`src/rtl/gpu_pkg.sv`:
```
// Shared GPU front-end types: topology and assembler FSM encodings, data widths.
// Latency: n/a (declarations only).
// Backpressure: n/a.
package gpu_pkg;

    localparam int POS_W  = 128;   // one clip-space position, 4 x 32-bit
    localparam int VARY_W = 256;   // one vertex varying bundle

    typedef enum logic [1:0] {
        TOPO_LIST  = 2'd0,
        TOPO_STRIP = 2'd1,
        TOPO_FAN   = 2'd2,
        TOPO_RSVD  = 2'd3
    } topo_e;

    typedef enum logic [1:0] {
        ST_IDLE    = 2'd0,
        ST_COLLECT = 2'd1,
        ST_EMIT    = 2'd2,
        ST_DONE    = 2'd3
    } pa_state_e;

    // The reserved encoding behaves exactly like a triangle list.
    function automatic topo_e norm_topo(input logic [1:0] t);
        return (t == TOPO_RSVD) ? TOPO_LIST : topo_e'(t);
    endfunction

endpackage

```
`src/rtl/prim_degen_detect.sv`:
```
// Flags a triangle whose positions contain any bit-identical pair.
// Latency: combinational.
// Backpressure: none, pure function of its inputs.
module prim_degen_detect #(
    parameter int W = 128
) (
    input  logic [W-1:0] pos0,
    input  logic [W-1:0] pos1,
    input  logic [W-1:0] pos2,
    output logic         degen
);

    assign degen = (pos0 == pos1) || (pos1 == pos2) || (pos0 == pos2);

endmodule

```
`src/rtl/primitive_assembler.sv`:
```
// Assembles list/strip/fan vertex streams into triangles; optional degenerate cull (PRIM_ASM_DEGEN_CULL_EN).
// Latency: tri_valid_o rises the cycle after the vertex that completes a triangle is accepted.
// Backpressure: one triangle in flight; vtx_ready_o drops while a triangle waits for tri_ready_i.
module primitive_assembler
    import gpu_pkg::*;
#(
    parameter int POS_WIDTH  = POS_W,
    parameter int VARY_WIDTH = VARY_W
) (
    input  logic                    clk_i,
    input  logic                    rst_n_i,
    input  logic                    enable_i,
    input  logic                    start_i,
    input  logic [1:0]              topology_i,
    input  logic [31:0]             vertex_count_i,
    input  logic [POS_WIDTH-1:0]    pos_i,
    input  logic [VARY_WIDTH-1:0]   vary_i,
    input  logic                    vtx_valid_i,
    output logic                    vtx_ready_o,
    output logic [3*POS_WIDTH-1:0]  tri_pos_o,
    output logic [3*VARY_WIDTH-1:0] tri_vary_o,
    output logic                    tri_valid_o,
    input  logic                    tri_ready_i,
    output logic                    busy_o,
    output logic                    done_o,
    output logic [31:0]             tri_counter_o,
    output logic [31:0]             cull_counter_o
);

    pa_state_e               state_q, state_d;
    topo_e                   topo_q;
    logic [31:0]             count_q;
    logic [31:0]             vtx_cnt_q;      // vertices accepted so far in this draw
    logic [1:0]              list_phase_q;   // position within the current list triple
    logic [POS_WIDTH-1:0]    slot_a_pos, slot_b_pos;
    logic [VARY_WIDTH-1:0]   slot_a_vary, slot_b_vary;
    logic [31:0]             tri_cnt_q;

    logic                    start_go;
    logic                    accept;
    logic                    forms_tri;
    logic                    last_vtx;
    logic                    all_consumed;
    logic                    degen;
    logic                    emit_load;
    logic [POS_WIDTH-1:0]    f_pos0, f_pos1;
    logic [VARY_WIDTH-1:0]   f_vary0, f_vary1;

    assign start_go     = (state_q == ST_IDLE) && start_i && enable_i;
    assign accept       = vtx_valid_i && vtx_ready_o;
    assign last_vtx     = ((vtx_cnt_q + 32'd1) == count_q);
    assign all_consumed = (vtx_cnt_q == count_q);
    assign emit_load    = accept && forms_tri && !degen;

    // Decide whether the incoming vertex closes a triangle and which stored vertices lead it.
    // Slot A/B always hold the two vertices preceding the incoming one in the order the
    // triangle wants them, except odd strip triangles which swap them to keep winding.
    always_comb begin
        forms_tri = 1'b0;
        f_pos0    = slot_a_pos;
        f_pos1    = slot_b_pos;
        f_vary0   = slot_a_vary;
        f_vary1   = slot_b_vary;
        case (topo_q)
            TOPO_STRIP: begin
                forms_tri = |vtx_cnt_q[31:1];
                if (vtx_cnt_q[0]) begin
                    f_pos0  = slot_b_pos;
                    f_pos1  = slot_a_pos;
                    f_vary0 = slot_b_vary;
                    f_vary1 = slot_a_vary;
                end
            end
            TOPO_FAN:   forms_tri = |vtx_cnt_q[31:1];
            default:    forms_tri = (list_phase_q == 2'd2);
        endcase
    end

`ifdef PRIM_ASM_DEGEN_CULL_EN
    logic        cull_hit;
    logic [31:0] cull_cnt_q;

    assign cull_hit = accept && forms_tri && degen;

    prim_degen_detect #(
        .W (POS_WIDTH)
    ) u_degen (
        .pos0  (f_pos0),
        .pos1  (f_pos1),
        .pos2  (pos_i),
        .degen (degen)
    );

    // Count culled triangles for the current draw.
    always_ff @(posedge clk_i or negedge rst_n_i) begin
        if (!rst_n_i)      cull_cnt_q <= '0;
        else if (start_go) cull_cnt_q <= '0;
        else if (cull_hit) cull_cnt_q <= cull_cnt_q + 32'd1;
    end

    assign cull_counter_o = cull_cnt_q;
`else
    assign degen          = 1'b0;
    assign cull_counter_o = '0;
`endif

    // FSM state register.
    always_ff @(posedge clk_i or negedge rst_n_i) begin
        if (!rst_n_i) state_q <= ST_IDLE;
        else          state_q <= state_d;
    end

    // FSM next-state logic; a culled triangle behaves like an instantly drained one.
    always_comb begin
        state_d = state_q;
        case (state_q)
            ST_IDLE: begin
                if (start_go) state_d = (vertex_count_i == 32'd0) ? ST_DONE : ST_COLLECT;
            end
            ST_COLLECT: begin
                if (emit_load)     state_d = ST_EMIT;
                else if (accept && last_vtx) state_d = ST_DONE;
            end
            ST_EMIT: begin
                if (tri_ready_i) state_d = all_consumed ? ST_DONE : ST_COLLECT;
            end
            default: state_d = ST_IDLE;
        endcase
    end

    // FSM outputs decoded from the registered state.
    always_comb begin
        vtx_ready_o = (state_q == ST_COLLECT) && enable_i;
        tri_valid_o = (state_q == ST_EMIT);
        busy_o      = (state_q != ST_IDLE);
        done_o      = (state_q == ST_DONE);
    end

    // Draw parameters and vertex history slots.
    always_ff @(posedge clk_i or negedge rst_n_i) begin
        if (!rst_n_i) begin
            topo_q       <= TOPO_LIST;
            count_q      <= '0;
            vtx_cnt_q    <= '0;
            list_phase_q <= '0;
            slot_a_pos   <= '0;
            slot_b_pos   <= '0;
            slot_a_vary  <= '0;
            slot_b_vary  <= '0;
        end else if (start_go) begin
            topo_q       <= norm_topo(topology_i);
            count_q      <= vertex_count_i;
            vtx_cnt_q    <= '0;
            list_phase_q <= '0;
            slot_a_pos   <= '0;
            slot_b_pos   <= '0;
            slot_a_vary  <= '0;
            slot_b_vary  <= '0;
        end else if (accept) begin
            vtx_cnt_q    <= vtx_cnt_q + 32'd1;
            list_phase_q <= (list_phase_q == 2'd2) ? 2'd0 : list_phase_q + 2'd1;
            case (topo_q)
                TOPO_STRIP: begin
                    if (vtx_cnt_q == 32'd0) begin
                        slot_a_pos  <= pos_i;
                        slot_a_vary <= vary_i;
                    end else if (vtx_cnt_q == 32'd1) begin
                        slot_b_pos  <= pos_i;
                        slot_b_vary <= vary_i;
                    end else begin
                        slot_a_pos  <= slot_b_pos;
                        slot_a_vary <= slot_b_vary;
                        slot_b_pos  <= pos_i;
                        slot_b_vary <= vary_i;
                    end
                end
                TOPO_FAN: begin
                    // Slot A keeps the fan centre for the whole draw.
                    if (vtx_cnt_q == 32'd0) begin
                        slot_a_pos  <= pos_i;
                        slot_a_vary <= vary_i;
                    end else begin
                        slot_b_pos  <= pos_i;
                        slot_b_vary <= vary_i;
                    end
                end
                default: begin
                    if (list_phase_q == 2'd0) begin
                        slot_a_pos  <= pos_i;
                        slot_a_vary <= vary_i;
                    end else if (list_phase_q == 2'd1) begin
                        slot_b_pos  <= pos_i;
                        slot_b_vary <= vary_i;
                    end
                end
            endcase
        end
    end

    // Triangle output register, held until the downstream handshake.
    always_ff @(posedge clk_i or negedge rst_n_i) begin
        if (!rst_n_i) begin
            tri_pos_o  <= '0;
            tri_vary_o <= '0;
        end else if (emit_load) begin
            tri_pos_o  <= {pos_i, f_pos1, f_pos0};
            tri_vary_o <= {vary_i, f_vary1, f_vary0};
        end
    end

    // Count triangles handed downstream in the current draw.
    always_ff @(posedge clk_i or negedge rst_n_i) begin
        if (!rst_n_i)                              tri_cnt_q <= '0;
        else if (start_go)                         tri_cnt_q <= '0;
        else if (state_q == ST_EMIT && tri_ready_i) tri_cnt_q <= tri_cnt_q + 32'd1;
    end

    assign tri_counter_o = tri_cnt_q;

endmodule
```
`config.mk`:
```
export PLATFORM = asap7
export DESIGN_NAME = primitive_assembler
export DESIGN_NICKNAME = d
export VERILOG_FILES = /design/src/rtl/gpu_pkg.sv /design/src/rtl/prim_degen_detect.sv /design/src/rtl/primitive_assembler.sv
export SDC_FILE = /design/constraint.sdc
export NUM_CORES = 2
export LEC_CHECK = 0
export ABC_CLOCK_PERIOD_IN_PS = 340
export BUFFER_PORTS_ARGS = -buffer_cell BUFx2_ASAP7_75t_R
export CAP_MARGIN = 20
export CELL_PAD_IN_SITES_DETAIL_PLACEMENT = 0
export CELL_PAD_IN_SITES_GLOBAL_PLACEMENT = 2
export CORE_MARGIN = 1
export CORE_UTILIZATION = 35
export CORNER = BC
export CTS_CLUSTER_DIAMETER = 40
export CTS_CLUSTER_SIZE = 40
export DETAILED_ROUTE_END_ITERATION = 16
export GPL_TIMING_DRIVEN = 0
export HOLD_SLACK_MARGIN = 12.0
export PLACE_DENSITY = 0.72
export SLEW_MARGIN = 25
export SYNTH_ARGS = -nofsm -noshare
export SYNTH_HDL_FRONTEND = slang
export SYNTH_SLANG_ARGS = --single-unit
```
`constraint.sdc`:
```
# times in ps, capacitances in fF
create_clock -name clk_i -period 340 [get_ports clk_i]
set_clock_uncertainty 15 [all_clocks]
set_input_delay 68 -clock clk_i [delete_from_list [all_inputs] [get_ports clk_i]]
set_output_delay 68 -clock clk_i [all_outputs]
set_load 5 [all_outputs]
```
## Word-level counts from Yosys, hierarchy flattened

Cells that the tools add are included.
Widths: inputs -> output; s select.

| operators by class | value |
|---|---|
| mux-type cells | 50 |
| reductions and logical operators | 21 |
| equality and inequality tests | 18 |
| $add $sub $neg | 3 |

Operators with widths:

| kind | number |
|---|---|
| $mux 256 | 16 |
| $mux 128 | 16 |
| $pmux 256 s2 | 1 |
| $pmux 128 s2 | 1 |
| $mux 32 | 4 |
| $add 32x1->32 const B | 2 |
| $eq 32x32->1 | 2 |
| $logic_not 32->1 | 2 |
| $eq 32x1->1 const B | 1 |
| $reduce_or 31->1 | 1 |
| $mux 2 | 10 |
| $ne 3x3->1 const B | 4 |
| $eq 2x2->1 const B | 5 |
| $reduce_and 4->1 | 2 |
| $logic_and 1x1->1 | 7 |
| $eq 2x1->1 const B | 3 |
| $pmux 2 s3 | 1 |
| $reduce_bool 2->1 | 3 |
| $logic_not 2->1 | 2 |
| $ne 4x4->1 const B | 1 |
| $reduce_bool 4->1 | 1 |
| $reduce_and 3->1 | 1 |
| $reduce_bool 3->1 | 1 |
| $add 2x1->2 const B | 1 |
| other kinds (4) | 4 |

| storage, ports and cells | value |
|---|---|
| register bits after elaboration | 2,022 |
| output and inout bits | 1,220 |
| word-level logic and storage cells | 104 |
| bits of input ports | 424 |

## Longest topological paths before layout

| depth | value |
|---|---|
| depth after elaboration | 7 |
| depth in mapped cells | 11 |

## Worst setup path before layout

OpenSTA, ideal clock, no wires.

| timing path | value |
|---|---|
| kind | register -> register |
| from | reg vtx_cnt_q[3] |
| to | reg state_q[1] |
| arrival time | 270.2 ps |
| setup slack | 39.4 ps |
| library setup time | 15.3 ps |
| cell stages (with the launch flop) | 11 |
| cell sequence | DFFASRHQNx1 > BUFx6f > OR5x1 > BUFx6f > OR4x1 > BUFx6f > OA21x2 > OR5x1 > OR5x1 > OR4x1 > NAND3x1 |

| on the way | value |
|---|---|
| word-level cells in the longest chain between the ends | 5 |
| elaborated cells on any way between the ends | 13 |

Ends and longest elaborated chain:

| item | RTL line | source |
|---|---|---|
| start, declared | primitive_assembler.sv:33 | `logic [31:0] vtx_cnt_q;` |
| start signal, assigned | primitive_assembler.sv:160 | `vtx_cnt_q <= vtx_cnt_q + 32'd1;` |
| $add 32x1->32 or $reduce_or 31->1 (tied branches) | primitive_assembler.sv:51, primitive_assembler.sv:66, primitive_assembler.sv:74 |  |
| $eq 32x32->1 or $mux 1 (tied branches) | -- |  |
| $logic_and 1x1->1 (on tied branches) | primitive_assembler.sv:122, primitive_assembler.sv:53 |  |
| $ne 3x3->1 (no line) or $mux 2 (tied branches) | -- |  |
| $reduce_and 3->1 (no line) or $pmux 2 s3 (tied branches) | -- |  |
| end signal, assigned | primitive_assembler.sv:110 | `else state_q <= state_d;` |
| end, declared | primitive_assembler.sv:30 | `pa_state_e state_q, state_d;` |

Several ways; a longest one is shown, not always the timed one. The select of a mux whose other input is x is not followed.
A chain may end at the register's enable or synchronous reset.

==> reports/results.tsv <==
metric	value	unit
cp-start-kind	input pin	
cts-root-buf	BUFx16f	
portBuffers	1611	
min_period	385	ps
hold_ws	26.3	ps
area_growth	30.3	%
clock_sinks	2022	
yosysUniqueCellTypes	39	
ys_seq_elements	2022	
ir_drop	11.9	mV
gr-usage-m2	33.0	%
yosysTopAreaCell	DFFASRHQNx1	
synthFlopType	DFFASRHQNx1	
power_frac_clock	10.7	%
syn-instance-count	10800	
setup_violations	1103	
switching_power	21.1	mW
post-route-drc-count	0	
critical_path.max_fanout	92	
synth-compound-area-share	21.1	%
grt_pass1_vias	113000	
cts_inserted_buffers	56	
drtPass1Iterations	5	
hold_path.class	in -> async	
power_density	24800	nW/um^2
global_route.peak_usage_layer	M2	
syn_area	1480	sq um
slew_headroom	0.841	%
fin_util	45.8	%
worstPathRequired	439	ps
grt_max_degree	91	
crit_path_top_delay_cell	BUFx16f	
leakagePower	993	nW
synth_xor_area_share	0.859	%
fin_cells	17500	
tightest_slew	317	ps
via_count	132000	
timing.final.max_slew_violations	0	
vias_per_cell	7.52	
grt_pass1_wl	79600	um
synth-simple-area-share	15.7	%
diodes	0	
fin_nets	17200	
pwr-share-comb	55.5	%
m3_usage	30.5	%
grt_use_total	14.9	%
seq_area	767	sq um
clk_pin_slew_worst_paths	32	ps
gp_congestion	0.613	
internal_power	26.7	mW
fillCellCount	22300	
cp_common_cell	BUFx16f	
dpl.hpwl	43400	um
insertion_delay	104	ps
wl_per_cell	3.35	um
num_rows	240	
maxCapViolations	0	
multiInputGateArea	558	sq um
finalHoldViolCount	0	
dp_cells	15200	
ant_nets	0	
ys_seq_area_share	51.9	%
fin_total_pwr	47.8	mW
start_util	35.1	%
dieWidth	67.0	um
h-tree-depth	2	
violations	negative setup slack	
layout-drive-gt1-share	39.0	%
core_region_area	4210	sq um
setup_ws	-45.3	ps
status	finished, violations left	
clock.fmax	2.60	GHz
die_y	67.0	um
synth_comb_area_leader	compound AO/OA/AOI/OAI gates	
critPathCaptureType	async pin	
synthTopCellsByArea	DFFASRHQNx1 52%, AO21x1 12%, OA211x2 9.1%, INVx1 5.8%, AND3x1 4.8%	
p_seq_share	33.7	%
synth_top_area_share	51.9	%
drt_iter0_drc	2912	
netlist_top_cells_count	2,022 x DFFASRHQNx1, 1,975 x INVx1, 1,971 x AO21x1, 1,157 x OA211x2, 806 x AND3x1	
synthArstFlopShare	100	%
io_pins	1644	
cts_tree	built	
yosysWarnings	1	
routed_wl	58700	um
clock_tree.buffer_depth	3	
path_cells	BUFx8, BUFx8, BUFx8, BUFx2, BUFx16f, BUFx16f, BUFx16f, BUFx16f, BUFx16f, BUFx16f	
crit_arrival	484	ps
synth_area_per_cell	0.137	sq um
die_area	4490	sq um
use_m4	6.05	%
crit_type	in -> async	
max_stage_delay	40	ps
grt_setup_unrepaired	true	
switching_share	44.1	%
min_period_over_period	113	%
grt-ovfl-total	0	
synth_most_common_cell	DFFASRHQNx1	
synthAdderAreaFrac	0	%
## cell type report
class / instances / area share (%)
Buffer: 879 / 4.03
Clock buffer: 57 / 1.29
Clock inverter: 1 / 0.0212
Inverter: 1975 / 4.49
Multi-Input combinational cell: 5874 / 29.0
Sequential cell: 2022 / 39.8
Tap cell: 722 / 1.09
Tie cell: 2054 / 4.67
Timing Repair Buffer: 3920 / 15.6
## power by group through the flow
stage,Combinational [mW],Clock (mW),Sequential [mW]
3_5_place_dp,25.2,0,16.4
2_1_floorplan,18.3,0,16.1
5_1_grt,27.5,5.38,16.3
4_1_cts,26.2,5.18,16.1
6_report,26.5,5.12,16.1
3_3_place_gp,24.9,0,17.1
## sequential cells by signal, summed over array words and instances (netlist names)
register       count
slot_a_pos       128
vtx_cnt_q         32
tri_counter_o     32
list_phase_q       2
slot_b_pos       128
topo_q             2
tri_pos_o        384
tri_vary_o       768
state_q            2
count_q           32
slot_a_vary      256
slot_b_vary      256
## logic make-up (layout without fill, tap and decap cells)
kind of cell	after synthesis	after routing
AOI/OAI and AO/OA	3168	3168
xor gates and xnor gates	79	79
and+or+nand+nor	2627	2627
buffers and inverters	2863	6832
DFF	2022	2022
other	2	2054
## cells in the final DEF, fill, tap and decap left out, types with 3 or more instances in the layout
cell type	netlist	final
AND2x2	422	421
AND3x1	806	806
AND4x1	9	9
AO21x1	1971	1971
AOI21x1	3	3
BUFx12f	0	51
BUFx16f	0	30
BUFx2	780	4386
BUFx24	0	56
BUFx3	89	211
BUFx4	0	4
BUFx4f	9	33
BUFx6f	10	68
BUFx8	0	15
DFFASRHQNx1	2022	2022
INVx1	1975	1975
NAND2x1	798	798
NOR2x1	424	424
NOR3x1	8	8
OA211x2	1157	1157
OA21x2	11	11
OAI21x1	20	20
OR2x2	13	13
OR3x1	54	54
OR3x2	5	5
OR4x1	47	47
OR4x2	3	3
OR5x1	30	30
TIEHIx1	1	2022
TIELOx1	1	32
XNOR2x2	40	40
XOR2x2	37	37
## through the flow
stage | TNS, ps | instance area, sq um | worst slack (ps)
2_1_floorplan | 0 | 1570 | 39.4
3_3_place_gp | -5007170 | 1710 | -2989
3_5_place_dp | -99373 | 1710 | -101
4_1_cts | -9759 | 1910 | -14.3
5_1_grt | -14928 | 1920 | -23.2
6_report | -11224 | 1920 | -45.3
## routing by layer
layer | routed length [um] | vias up
M3 | 28000 | 10300
M1 | - | 44800
M7 | 14 | -
M2 | 20500 | 75100
M5 | 2450 | 22
M6 | 11 | 8
M4 | 7620 | 1501
## worst max-delay path: cells and delay by family
kind,cells,cell delay (ps)
buf+inv,10,206
## timing repair
| action | in CTS | in global routing |
|---|---|---|
| cloned | 12 | 27 |
| setup endpoints to repair | 1898 | 2297 |
| hold buffers | 2165 | 4 |
| pin swaps | 60 | 37 |
| hold endpoints to repair | 1464 | 16 |
| setup buffers | 35 | 37 |
## worst paths after layout
kind	start	to	slack [ps]	depth (start not counted)
setup / recovery	rst_n_i	count_q[19]	-45	10
hold / removal	rst_n_i	slot_b_vary[204]	26	6
setup reg to reg	vtx_cnt_q[2]	tri_vary_o[226]	-16	12
hold reg to reg	tri_vary_o[372]	tri_vary_o[372]	33	2
max in group clk_i	vtx_cnt_q[2]	tri_vary_o[226]	-16	12
min in group clk_i	vary_i[240]	slot_b_vary[240]	29	6
(Power assumes the default switching activity.)
